===== src/rtl/logic_unit_serial.sv =====
// Bitwise logic unit that evaluates a 16-bit operation four bits per cycle.
// Optional zero/parity outputs are built when LOGIC_UNIT_FLAGS_EN is defined.
module logic_unit_serial #(
  parameter int WIDTH = 16,
  parameter int SLICE = 4
) (
  input  logic             clk,
  input  logic             rst_n,
  input  logic             in_valid,
  output logic             in_ready,
  input  logic [2:0]       in_op,
  input  logic [WIDTH-1:0] in_a,
  input  logic [WIDTH-1:0] in_b,
  output logic             out_valid,
  input  logic             out_ready,
  output logic [WIDTH-1:0] out_result,
  output logic             out_err,
`ifdef LOGIC_UNIT_FLAGS_EN
  output logic             out_zero,
  output logic             out_parity,
`endif
  output logic [1:0]       o_dbg_state
);

  // Handshakes: a transfer happens on a rising edge where valid and ready are
  // both 1; valid, once raised, holds its payload stable until that edge.

  localparam int NSLICE = WIDTH / SLICE;
  localparam int CW     = $clog2(NSLICE);
  localparam logic [CW-1:0] LAST_SLICE = CW'(NSLICE - 1);

  typedef enum logic [1:0] {
    S_IDLE = 2'd0,
    S_BUSY = 2'd1,
    S_DONE = 2'd2
  } state_t;

  state_t           r_state;
  state_t           w_next;
  logic [2:0]       r_op;
  logic [WIDTH-1:0] r_a;
  logic [WIDTH-1:0] r_b;
  logic [WIDTH-1:0] r_result;
  logic [CW-1:0]    r_cnt;
  logic             r_err;
  logic [SLICE-1:0] w_sa;
  logic [SLICE-1:0] w_sb;
  logic [SLICE-1:0] w_slice;
  logic [WIDTH-1:0] w_result_next;
  logic             w_last;
`ifdef LOGIC_UNIT_FLAGS_EN
  logic             r_zero;
  logic             r_parity;
`endif

  function automatic logic [SLICE-1:0] op_eval(input logic [2:0] op,
                                                input logic [SLICE-1:0] a,
                                                input logic [SLICE-1:0] b);
    logic [SLICE-1:0] r;
    case (op)
      3'd0:    r = a & b;
      3'd1:    r = a | b;
      3'd2:    r = a ^ b;
      3'd3:    r = ~a;
      3'd4:    r = ~(a & b);
      3'd5:    r = ~(a | b);
      3'd6:    r = ~(a ^ b);
      default: r = '0;
    endcase
    return r;
  endfunction

  always_ff @(posedge clk or negedge rst_n) begin
    if (!rst_n) r_state <= S_IDLE;
    else        r_state <= w_next;
  end

  always_comb begin
    w_next = r_state;
    case (r_state)
      S_IDLE:  if (in_valid) w_next = S_BUSY;
      S_BUSY:  if (r_cnt == LAST_SLICE) w_next = S_DONE;
      S_DONE:  if (out_ready) w_next = S_IDLE;
      default: w_next = S_IDLE;
    endcase
  end

  always_comb begin
    w_sa          = r_a[r_cnt*SLICE +: SLICE];
    w_sb          = r_b[r_cnt*SLICE +: SLICE];
    w_slice       = op_eval(r_op, w_sa, w_sb);
    w_result_next = r_result;
    w_result_next[r_cnt*SLICE +: SLICE] = w_slice;
    w_last        = (r_state == S_BUSY) && (r_cnt == LAST_SLICE);
  end

  // Operands are latched at capture so input changes cannot reach the op in flight.
  always_ff @(posedge clk or negedge rst_n) begin
    if (!rst_n) begin
      r_op     <= '0;
      r_a      <= '0;
      r_b      <= '0;
      r_result <= '0;
      r_cnt    <= '0;
      r_err    <= 1'b0;
`ifdef LOGIC_UNIT_FLAGS_EN
      r_zero   <= 1'b0;
      r_parity <= 1'b0;
`endif
    end else begin
      case (r_state)
        S_IDLE: begin
          if (in_valid) begin
            r_op     <= in_op;
            r_a      <= in_a;
            r_b      <= in_b;
            r_result <= '0;
            r_cnt    <= '0;
            r_err    <= 1'b0;
`ifdef LOGIC_UNIT_FLAGS_EN
            r_zero   <= 1'b0;
            r_parity <= 1'b0;
`endif
          end
        end
        S_BUSY: begin
          r_result <= w_result_next;
          r_cnt    <= r_cnt + CW'(1);
          if (w_last) begin
            r_err    <= (r_op == 3'd7);
`ifdef LOGIC_UNIT_FLAGS_EN
            r_zero   <= (w_result_next == '0);
            r_parity <= ^w_result_next;
`endif
          end
        end
        default: ;
      endcase
    end
  end

  assign in_ready    = (r_state == S_IDLE);
  assign out_valid   = (r_state == S_DONE);
  assign out_result  = r_result;
  assign out_err     = r_err;
  assign o_dbg_state = r_state;
`ifdef LOGIC_UNIT_FLAGS_EN
  assign out_zero    = r_zero;
  assign out_parity  = r_parity;
`endif

endmodule


===== config.mk =====
export PLATFORM = ihp-sg13g2
export DESIGN_NAME = logic_unit_serial
export DESIGN_NICKNAME = d
export VERILOG_FILES = /design/src/rtl/logic_unit_serial.sv
export SDC_FILE = /design/constraint.sdc
export NUM_CORES = 1
export LEC_CHECK = 0
export ABC_CLOCK_PERIOD_IN_PS = 1700
export BUFFER_PORTS_ARGS = -buffer_cell sg13g2_buf_4
export CORE_MARGIN = 20
export CORE_UTILIZATION = 55
export CTS_BUF_LIST = sg13g2_buf_16
export DETAILED_ROUTE_END_ITERATION = 6
export PLACE_DENSITY = 0.84
export RECOVER_POWER = 25
export REMOVE_ABC_BUFFERS = 1
export SLEW_MARGIN = 20
export SYNTH_ARGS = -nofsm -noshare
export SYNTH_HDL_FRONTEND = slang
export SYNTH_SLANG_ARGS = --single-unit

===== constraint.sdc =====
create_clock -name clk -period 1.7 [get_ports clk]
set_clock_uncertainty 0.2 [all_clocks]
set_input_delay 0.34 -clock clk [delete_from_list [all_inputs] [get_ports clk]]
set_output_delay 0.34 -clock clk [all_outputs]
set_load 0.02 [all_outputs]

; After elaboration in Yosys (flattened, before gate mapping)
; Cells that the tools add are included.
[op_classes]
addsub = 2
eq_ne = 14
n_shift = 4
mux = 13
n_bitwise = 7
n_reduce_logical = 8
[op_table]
columns = cell, count
row1 = $neg A4 Y34, 1
row2 = $shift A4 B34 Y16 const A, 1
row3 = $shiftx A4 B34 Y16, 1
row4 = $pmux W16 S2, 1
row5 = $shiftx A16 B5 Y4, 2
row6 = $pmux W4 S7, 1
row7 = $bwmux W16, 1
row8 = $mux W16, 1
row9 = $not A4 Y4, 4
row10 = $eq A3 B3 Y1 const B, 4
row11 = $mux W2, 4
row12 = $eq A3 B2 Y1 const B, 2
row13 = $pmux W2 S3, 1
row14 = $reduce_and A3 Y1, 2
row15 = $and A4 B4 Y4, 1
row16 = $eq A2 B2 Y1 const B, 2
row17 = $ne A2 B1 Y1 const B, 2
row18 = $ne A2 B2 Y1 const B, 2
row19 = $or A4 B4 Y4, 1
row20 = $pmux W2 S2, 1
row21 = $reduce_and A2 Y1, 2
row22 = $xor A4 B4 Y4, 1
row23 = $eq A3 B1 Y1 const B, 1
row24 = $logic_not A3 Y1, 1
row25 = other kinds (7), 8
[word_totals]
reg_bits = 56
output_inout_bits = 21
elab_cells = 55

; Longest topological paths before layout
; Gate-level depths: netlist of run 1.
[depth]
depth_word = 7
depth_mapped = 7
ltp_nobuf = 5

; Worst setup path before layout of run 1
; No wires, ideal clock.
[synth_path]
kind = register -> register
startpoint = register r_cnt[0]
endpoint = register r_result[10], in the netlist out_result[10]
setup_time_ps = 123
arrival_time_ps = 1101
t_required_ps = 1377
path_slack_ps = 276
stages_incl_launch_ff = 8
n_path_buf = 2
synth_period_minus_slack_ps = 1424
path_cell_list = dfrbpq_1 -> buf_16 -> buf_16 -> mux4_1 -> nor2_2 -> mux2_1 -> nand4_1 -> mux2_1
[synth_between]
elab_chain_len = 7
word_cells_on_any_way = 15
[synth_lines]
columns = item, line
row1 = "start, declared", 44  ; logic [CW-1:0] r_cnt;
row2 = "start signal, assigned", 128  ; r_cnt <= r_cnt + CW'(1);
row3 = $shiftx A16 B5 Y4 (on tied branches), "89, 90"
row4 = $xor A4 B4 Y4 (tied with other cells), "63, 67"
row5 = $not A4 Y4 (on tied branches), "67, 65, 66"
row6 = $pmux W4 S7, 60  ; case (op)
row7 = $shiftx A4 B34 Y16, 93  ; w_result_next[r_cnt*SLICE +: SLICE] = w_slice;
row8 = $bwmux W16 *, 93
row9 = $pmux W16 S2 *, 111  ; case (r_state)
row10 = "end signal, assigned", 127  ; r_result <= w_result_next;
row11 = "end, declared", 43  ; logic [WIDTH-1:0] r_result;
; Every way passes the cells marked *; elsewhere a longest branch is shown, timed or not.
; A chain may end at the register's enable or synchronous reset.

; Worst setup path in the final report of run 1
[layout_path]
startpoint = register r_cnt[0]
endpoint = register r_result[7], in the netlist out_result[7]
; The elaborated chain is that of the path after synthesis.

==> results of run 1 <==
[stage by stage]
step	setup TNS (ps)	utilization [%]	hold slack, ps
after floorplan	-37120	-	99.2
after global placement	0	68.8	98.6
after detailed placement	0	68.8	102
after CTS	0	73.5	115
after global routing	0	73.3	105
final	0	73.3	108
[cells in the mapped netlist (all sizes together)]
master  number  area [µm²]
and2         4        36.3
nand2        9        65.3
a21o         1        12.7
mux4         8         305
buf         14         298
or2          2        18.1
or3          1        12.7
nand3b       1        12.7
nand4        6        65.3
xnor2        4        58.1
nand3        2        18.1
o21ai        9        81.6
nor2        13         109
a22oi        5        54.2
nand2b       5        50.8
nor2b       18         163
a21oi        1        9.07
inv          5        27.2
dfrbpq      56        2740
mux2        58        1050
[routing by layer]
layer,part of all wire (%),track usage [%]
Metal2,52,16.6
Metal3,46,10.7
Metal4,2.0,0
Metal5,0,0
[cell usage in the layout (no fill, tap or decap)]
cell type / Yosys / routed
mux2_1: 58 / 58
nand4_1: 6 / 6
nand3b_1: 1 / 1
buf_16: 4 / 9
xnor2_1: 4 / 4
buf_4: 1 / 60
or3_1: 1 / 1
or2_1: 2 / 2
nor2_2: 4 / 4
a21oi_1: 1 / 1
buf_1: 5 / 16
nand2b_1: 4 / 4
o21ai_1: 9 / 9
inv_1: 5 / 5
and2_1: 4 / 4
a22oi_1: 5 / 5
buf_8: 2 / 6
nor2_1: 9 / 9
nand3_1: 2 / 2
nand2b_2: 1 / 1
dfrbpq_1: 56 / 56
buf_2: 2 / 2
mux4_1: 8 / 8
nor2b_1: 18 / 18
a21o_1: 1 / 1
nand2_1: 9 / 9
[state kept, by name (all words and copies together), names as in the netlist]
signal and cells:
out_result 16, r_a 16, r_b 16, r_op 3
o_dbg_state 2, r_cnt 2, out_err 1
[worst max path at each step]
stage                        start             end
global placement          r_cnt[0]  out_result[14]
finish                    r_cnt[0]   out_result[7]
detailed placement        r_cnt[0]   out_result[6]
global route              r_cnt[0]   out_result[7]
CTS                       r_cnt[0]   out_result[6]
floorplan           o_dbg_state[1]          r_a[0]
[cell families (layout without fill, tap and decap cells)]
logic type | count (synthesis) | count (layout) | share of synthesized area [%]
AO/OA/AOI/OAI | 16 | 16 | 3.04
XOR/XNOR | 4 | 4 | 1.12
buffers and inverters | 19 | 98 | 6.25
flip-flops | 56 | 56 | 52.8
multiplexers | 66 | 66 | 26.1
AND/OR/NAND/NOR | 61 | 61 | 10.6
[area by class of cell]
type                            count  share of cell area [%]
Inverter                            5                   0.422
Clock buffer                        9                    6.33
Timing Repair Buffer               84                    17.8
Sequential cell                    56                    42.5
Multi-Input combinational cell    147                    32.9
[worst max-delay path, cell delays in order (launching register included)]
cell,delay [ps]
dfrbpq_1,230
buf_8,130
mux4_1,290
xnor2_1,120
a22oi_1,90
nand4_1,240
mux2_1,180
[power by group through the flow]
stage | combinational [mW] | clock [mW] | sequential, mW
2_1_floorplan | 1.62 | 0 | 3.00
3_3_place_gp | 2.34 | 0 | 2.94
3_5_place_dp | 2.42 | 0 | 2.95
4_1_cts | 2.43 | 1.13 | 2.95
5_1_grt | 2.64 | 1.17 | 2.99
6_report | 2.46 | 1.12 | 2.93
==> key figures, run 1 <==
Die
  • Die Y: 137 µm
  • Die width: 137 µm
  • Core area: 8800 µm²
  • Num ports: 60
  • Initial core utilization: between 50% and 60%
  • Tapcells inserted: 0
  • Num rows: 24
  • Die area: around 19000 µm²

Min path
  • HP Class: register to register
  • WHS Path Cells: 2
  • Worst Hold End: out_err
  • Worst Hold Launch: out_err

Placement
  • Placed Area: 6050 µm²
  • DP Worst Slack: 56.0 ps
  • Placed insts: 291
  • PortBufs: about 60
  • RePlAce Congestion: 0.522
  • DP HPWL: roughly 7000 µm

Clocking
  • Hold buffers post-CTS: 0
  • CTS Buf Count: 9
  • CTS Sinks: 56
  • Maximum root-to-sink buffer count: 2
  • Post-cts resize count: 0
  • Clk Latency, worst-skew pair: 170 ps
  • Clock-pin slew on the worst setup and hold paths: 20 ps
  • Root Driver: buf_16
  • CTS tree: done
  • Post-CTS Setup Bufs: 0
  • CTS H-tree depth: 3

Logic synthesis
  • Post-synthesis register bit count: 56
  • Mapped Cells: 222
  • Post-synthesis sequential area ratio: 52.8%
  • Post-Syn Area: 5190 µm²
  • Yosys cell types: 26
  • Mapped Avg Cell Area: 23.4 µm²
  • Yosys warns: 1

STA
  • Worst Tran Pin Value: 287 ps
  • Peak Freq: 627 MHz
  • Pins over their fanout limit: 0
  • Slew HR: around 89%
  • Final worst-path setup slack: 105 ps
  • RSZ-0062 raised after global routing: false
  • Tmin final: 1600 ps
  • Final hold vios: 0
  • Period utilization: a little over nine tenths
  • Finish-stage setup viols: 0
  • Max-slew violation count: 0

Critical path
  • Worst EP arrival: 1440 ps
  • WP data required: 1540 ps
  • Worst setup EP type: register
  • FF-to-FF path depth: 6
  • Crit path kind: register to register
  • Worst r2r src: r_cnt[0]
  • Flop-to-flop setup slack: 100 ps
  • Max FO, Critical Path: 7
  • Startpoint Class: register
  • Worst R2R End: out_result[7]

Final layout
  • Finished Cell Area: 6450 µm²
  • N_diodes: 0
  • NumNets Final: 342
  • Fillers: 358
  • FF/Latch Area: 2740 µm²
  • Area of the multi-input gates: 2120 µm²
  • Post-Layout Cell Count: 301
  • Share of layout cells above drive strength 1: 27.2%
  • Synthesis-to-finish area growth: 24.2%

Flow run
  • Max Cap Viol: 0

Global routing
  • Gr usage total: 6.65%
  • Grt total ovfl: 0
  • Largest net degree at the start of global routing: 9
  • Vias in the first global route: 2076
  • First-pass GRT wire length: 14000 µm
  • Initial antenna violation count: 0

Status
  • Outcome: finished, final reports clean

Power
  • Internal power: 4.86 mW
  • Switching portion of total power: between 20% and 30%
  • Peak supply drop: between 0.007 and 0.008 V
  • Psw: roughly 1.7 mW
  • PnR Total Power: 6.51 mW
  • Pwr Density: 1010 nW/µm²
  • Sequential share of power: between 40% and 50%
  • Leakage power: between 200 and 250 nW
  • Clock power frac: 17.2%
  • Combinational power share: 37.8%

Route
  • Metal2 wire length: 4620 µm
  • Via/cell ratio: around 6.3
  • WL Metal4: about 180 µm
  • Routed len/inst: 29.3 µm
  • DRT iter0 DRCs: 82
  • Routed wire length: 8830 µm
  • ANT nets after route: 0
  • DR pass1 iterations: 4
  • Metal3 wire length: 4040 µm
  • Via count: 1896
  • Residual DRC: 0
No activity file was read; power rests on OpenSTA's default activity.
==> run 2: changes to the inputs <==
--- a/config.mk
+++ b/config.mk
@@ -7,7 +7,6 @@
 export LEC_CHECK = 0
 export ABC_CLOCK_PERIOD_IN_PS = 1700
 export BUFFER_PORTS_ARGS = -buffer_cell sg13g2_buf_4
-export CORE_MARGIN = 20
 export CORE_UTILIZATION = 55
 export CTS_BUF_LIST = sg13g2_buf_16
 export DETAILED_ROUTE_END_ITERATION = 6
==> key figures, run 2 (synthesized netlist as in run 1, its figures left out) <==
Die
  • Initial core utilization: 57.0% (-2.1 points)
  • Die Y: 132 µm (-3.6%)
  • Core area: 9120 µm² (+3.7%)
  • Num rows: 25 (+4.2%)
  • Num ports: 60 (unchanged)
  • Die area: 17500 µm² (-7.2%)
  • Die width: 132 µm (-3.6%)
  • Tapcells inserted: 0 (unchanged)

Final layout
  • Fillers: 392 (+9.5%)
  • N_diodes: 0 (unchanged)
  • Fin util: 70.4% (-2.9 points)
  • FF/Latch Area: 2740 µm² (unchanged)
  • Synthesis-to-finish area growth: 23.6%
  • Most frequent cells in the layout: buf_4, mux2_1, dfrbpq_1
  • Share of layout cells above drive strength 1: 26.4% (-0.86 points)
  • Post-Layout Cell Count: 307 (+2.0%)
  • NumNets Final: 348 (+1.8%)
  • Area of the multi-input gates: 2120 µm² (unchanged)
  • Most common cell after layout, fill and taps aside: buf_4

STA
  • Max-slew violation count: 0 (unchanged)
  • Tmin final: 1600 ps (+5.51 ps)
  • Pins over their fanout limit: 0 (unchanged)
  • Worst Tran Pin Value: 223 ps (-64.0 ps)
  • Period utilization: 94.2% (+0.32 points)
  • Final hold vios: 0 (unchanged)
  • Peak Freq: 625 MHz (-0.34%)
  • Finish-stage setup viols: 0 (unchanged)
  • Slew HR: 91.1% (+2.6 points)
  • Final hold slack: 113 ps (+4.91 ps)

Route
  • Residual DRC: 0 (unchanged)
  • DR pass1 iterations: 4 (unchanged)
  • DRT iter0 DRCs: 84 (+2.4%)
  • Via/cell ratio: 6.14 (-2.6%)
  • ANT nets after route: 0 (unchanged)
  • Routed len/inst: 27.4 µm (-6.7%)
  • Via count: 1884 (-0.63%)
  • Routed wire length: 8400 µm (-4.9%)

Power
  • Leakage power: 225 nW (+7.8%)
  • Pwr Density: 1010 nW/µm² (about the same)
  • Peak supply drop: 0.00609 V (-19%)

Global routing
  • Largest net degree at the start of global routing: 9 (unchanged)
  • First-pass GRT wire length: 13500 µm (-3.9%)
  • Initial antenna violation count: 0 (unchanged)
  • Vias in the first global route: 2070 (-0.29%)
  • Grt total ovfl: 0 (unchanged)
  • Gr usage total: 7.00% (+0.35 points)

Clocking
  • Hold buffers post-CTS: 0 (unchanged)
  • Clock-pin slew on the worst setup and hold paths: 20 ps (about the same)
  • Clk Latency, worst-skew pair: 160 ps (about the same)
  • Root Driver: buf_16
  • CTS Sinks: 56 (unchanged)
  • CTS Buf Count: 9 (unchanged)
  • CTS tree: done
  • CTS H-tree depth: 3 (unchanged)
  • Maximum root-to-sink buffer count: 2 (unchanged)

Placement
  • PortBufs: 59 (unchanged)
  • DP HPWL: 6770 µm (-4.0%)
  • RePlAce Congestion: 0.513 (-1.7%)
  • Placed insts: 295 (+1.4%)

Critical path
  • FF-to-FF path depth: 6 (unchanged)
  • WP data required: 1540 ps (about the same)
  • Worst EP arrival: 1440 ps (about the same)
  • Levels on crit path: 6 (unchanged)
  • Crit path kind: register to register
  • Max incr delay on CP: 290 ps (about the same)
  • Max FO, Critical Path: 8 (+1)
  • CP max stage cell: mux4_1
  • WP buf/inv: 1 (unchanged)
  • Worst setup EP type: register
  • CP Cell Sequence: buf_8, mux4_1, nor2_2, mux2_1, nand4_1, mux2_1
  • CP delay by family, top: multiplexers
  • Startpoint Class: register
  • Cell mode on critical path: mux2_1

Min path
  • WHS Path Cells: 1 (-1)
  • HP Class: register to register

Flow run
  • Max Cap Viol: 0 (unchanged)

Status
  • Outcome: finished, final reports clean
run 2: changes by cell type in the layout (fill, tap and decap cells not counted):
| cell | previous run | this run |
|---|---|---|
| buf_1 | 16 | 23 |
| buf_8 | 6 | 1 |
| buf_2 | 2 | 6 |
run 2: area by class of cell:
| cell class | count | area share [%] |
|---|---|---|
| clock buffer | 9 | 6.36 |
| multi-input combinational | 147 | 33.1 |
| inverter | 5 | 0.424 |
| sequential | 56 | 42.7 |
| timing repair buffer | 90 | 17.4 |
run 2: repair_timing:
action,CTS,global route
resized for setup,0,0
endpoints found under the setup margin,0,16
setup buffers,0,3
run 2: per-stage QoR:
step           instance area (µm²)  power [mW]  setup WS, ps  TNS [ps]
2_1_floorplan                 4900        4.62          -752    -37120
3_3_place_gp                  5990        5.21           116         0
3_5_place_dp                  5990        5.28          58.2         0
4_1_cts                       6400        6.41          40.9         0
5_1_grt                       6420        6.82         -23.1     -76.1
6_report                      6420        6.48          99.2         0
run 2: report_power, final:
| group | total [mW] | switching [mW] | internal (mW) |
|---|---|---|---|
| Combinational | 2.43 | 1.01 | 1.43 |
| Clock | 1.12 | 0.346 | 0.769 |
| Sequential | 2.93 | 0.270 | 2.66 |
| Total | 6.48 | 1.62 | 4.86 |
run 2: metal layers:
metal   share of wire, %  global-route usage [%]  wire length (µm)
Metal4               2.0                   0.135               165
Metal2                54                    17.8              4510
Metal5              0.17                       0                14
Metal3                44                    10.9              3710
run 2: path summary, 6_finish.rpt:
check,start,endpoint,slack [ps]
max,r_cnt[0],out_result[12],100
min,r_a[3],r_a[3],110
max reg2reg,r_cnt[0],out_result[12],100
min reg2reg,r_a[3],r_a[3],110
max in group asynchronous,rst_n,r_b[6],580
min in group asynchronous,rst_n,r_a[7],190
==> run 3: changes to the inputs <==
--- a/config.mk
+++ b/config.mk
@@ -5,14 +5,16 @@
 export SDC_FILE = /design/constraint.sdc
 export NUM_CORES = 1
 export LEC_CHECK = 0
-export ABC_CLOCK_PERIOD_IN_PS = 1700
+export ABC_CLOCK_PERIOD_IN_PS = 1500
 export BUFFER_PORTS_ARGS = -buffer_cell sg13g2_buf_4
 export CORE_UTILIZATION = 55
 export CTS_BUF_LIST = sg13g2_buf_16
+export CTS_CLUSTER_SIZE = 6
 export DETAILED_ROUTE_END_ITERATION = 6
 export PLACE_DENSITY = 0.84
 export RECOVER_POWER = 25
 export REMOVE_ABC_BUFFERS = 1
+export SKIP_CTS_REPAIR_TIMING = 1
 export SLEW_MARGIN = 20
 export SYNTH_ARGS = -nofsm -noshare
 export SYNTH_HDL_FRONTEND = slang
==> constraint.sdc (replaced) <==
create_clock -name clk -period 1.5 [get_ports clk]
set_clock_uncertainty 0.2 [all_clocks]
set_input_delay 0.3 -clock clk [delete_from_list [all_inputs] [get_ports clk]]
set_output_delay 0.3 -clock clk [all_outputs]
set_load 0.02 [all_outputs]
==> key figures, run 3 (synthesized netlist as in run 1, its figures left out) <==
Power
  • Leakage power: 226 nW (+0.38%)
  • Pwr Density: 1150 nW/µm² (+14%)
  • Psw: 1.88 mW (+16%)
  • Internal power: 5.56 mW (+14%)
  • Sequential share of power: 44.4% (-0.8 points)
  • Peak supply drop: 0.0135 V (+120%)
  • Clock power frac: 17.0% (-0.2 points)
  • Combinational power share: 38.6% (+1.0 points)
  • PnR Total Power: 7.44 mW (+15%)
  • Switching portion of total power: 25.3% (+0.23 points)

Global routing
  • Initial antenna violation count: 0 (unchanged)
  • Grt total ovfl: 0 (unchanged)
  • First-pass GRT wire length: 13700 µm (+1.6%)
  • Largest net degree at the start of global routing: 9 (unchanged)
  • Gr usage total: 7.04% (+0.035 points)
  • Vias in the first global route: 2154 (+4.1%)

Final layout
  • Share of layout cells above drive strength 1: 27.5% (+1.1 points)
  • Synthesis-to-finish area growth: 24.6%
  • Finished Cell Area: 6470 µm² (+0.82%)
  • Most common cell after layout, fill and taps aside: buf_4
  • Fillers: 386 (-1.5%)
  • Most frequent cells in the layout: buf_4, mux2_1, dfrbpq_1
  • NumNets Final: 350 (+0.57%)
  • N_diodes: 0 (unchanged)

STA
  • Finish-stage setup viols: 0 (unchanged)
  • Final hold slack: 97.8 ps (-14.9 ps)
  • RSZ-0062 raised after global routing: true
  • Peak Freq: 683 MHz (+9.3%)
  • Pins over their fanout limit: 0 (unchanged)
  • Final worst-path setup slack: 35.3 ps (-63.9 ps)
  • Slew HR: 91.1% (about the same)
  • Final hold vios: 0 (unchanged)
  • Period utilization: 97.6% (+3.5 points)
  • Worst Tran Pin Value: 223 ps (+0.179 ps)
  • Max-slew violation count: 0 (unchanged)
  • Tmin final: 1460 ps (-136 ps)

Die
  • Die width: 132 µm (unchanged)
  • Die area: 17500 µm² (unchanged)
  • Num ports: 60 (unchanged)
  • Num rows: 25 (unchanged)
  • Die Y: 132 µm (unchanged)
  • Core area: 9120 µm² (unchanged)
  • Tapcells inserted: 0 (unchanged)
  • Initial core utilization: 57.0% (unchanged)

Critical path
  • WP data required: 1340 ps (-200 ps)
  • Max FO, Critical Path: 8 (unchanged)
  • Worst setup EP type: register
  • Startpoint Class: register
  • Crit path kind: register to register
  • Worst EP arrival: 1310 ps (-130 ps)

Placement
  • Placed Area: 6030 µm² (+0.64%)
  • RePlAce Congestion: 0.511 (-0.31%)
  • DP HPWL: 6730 µm (-0.69%)
  • DP Worst Slack: -47.7 ps (-106 ps)
  • PortBufs: 59 (unchanged)

Clocking
  • Maximum root-to-sink buffer count: 2 (unchanged)
  • CTS H-tree depth: 3 (unchanged)
  • Clock-pin slew on the worst setup and hold paths: 20 ps (about the same)
  • CTS tree: done
  • Root Driver: buf_16
  • CTS Sinks: 56 (unchanged)
  • CTS Buf Count: 9 (unchanged)
  • Clk Latency, worst-skew pair: 160 ps (about the same)

Flow run
  • Max Cap Viol: 0 (unchanged)

Route
  • Via/cell ratio: 6.17 (+0.62%)
  • Routed wire length: 8490 µm (+0.99%)
  • DR pass1 iterations: 4 (unchanged)
  • ANT nets after route: 0 (unchanged)
  • Via count: 1908 (+1.3%)
  • Residual DRC: 0 (unchanged)
  • Routed len/inst: 27.5 µm (+0.33%)
  • DRT iter0 DRCs: 103 (+23%)

Status
  • Outcome: finished, final reports clean

Min path
  • HP Class: input pin to register
==> run 3: cell types whose count changed in the layout (fill, tap and decap cells not counted), sizes merged <==
| cell | previous run | this run |
|---|---|---|
| buf | 99 | 101 |
==> run 3: cell type report <==
class                           instances  area (µm²)  share of cell area, %
Inverter                                5        27.2                  0.421
Timing Repair Buffer                   92        1170                   18.0
Multi-Input combinational cell        147        2120                   32.8
Clock buffer                            9         408                   6.31
Sequential cell                        56        2750                   42.4
==> run 3: path summary, 6_finish.rpt <==
| path | from | to | slack, ps | cells past startpoint |
|---|---|---|---|---|
| max | r_cnt[0] | out_result[5] | 40 | 7 |
| min | out_ready | o_dbg_state[1] | 100 | 2 |
| max reg2reg | r_cnt[0] | out_result[5] | 40 | 7 |
| min reg2reg | r_a[3] | r_a[3] | 110 | 1 |
| max in group asynchronous | rst_n | r_b[6] | 340 | 3 |
| min in group asynchronous | rst_n | out_result[11] | 230 | 1 |
==> run 3: per-layer routing <==
metal	routed length, µm	GRT usage [%]	vias up
Metal1	-	-	1016
Metal2	4460	17.3	856
Metal3	3850	11.4	36
Metal4	175	0.162	0
Metal5	0	0	-
==> run 3: power groups by stage <==
stage	Clock (mW)	Combinational [mW]	Sequential (mW)
floorplan	0	1.83	3.40
detailed placement	0	2.75	3.31
finish	1.26	2.87	3.30
CTS	1.28	2.77	3.30
global route	1.33	3.12	3.37
global placement	0	2.68	3.31
==> run 3: through the flow <==
stage | setup TNS (ps) | utilization [%] | cells
floorplan | -47320 | - | 208
global placement | 0 | 66.1 | 296
detailed placement | -166 | 66.1 | 296
CTS | -203 | 70.6 | 305
global route | -307 | 71.0 | 309
finish | 0 | 71.0 | 309
==> run 3: critical path, cell delays in order, from the launching register on <==
cell and delay [ps]:
dfrbpq_2 200, buf_16 90, mux4_1 250, nand2_1 90
mux2_1 150, nand4_1 130, buf_2 130, mux2_1 120
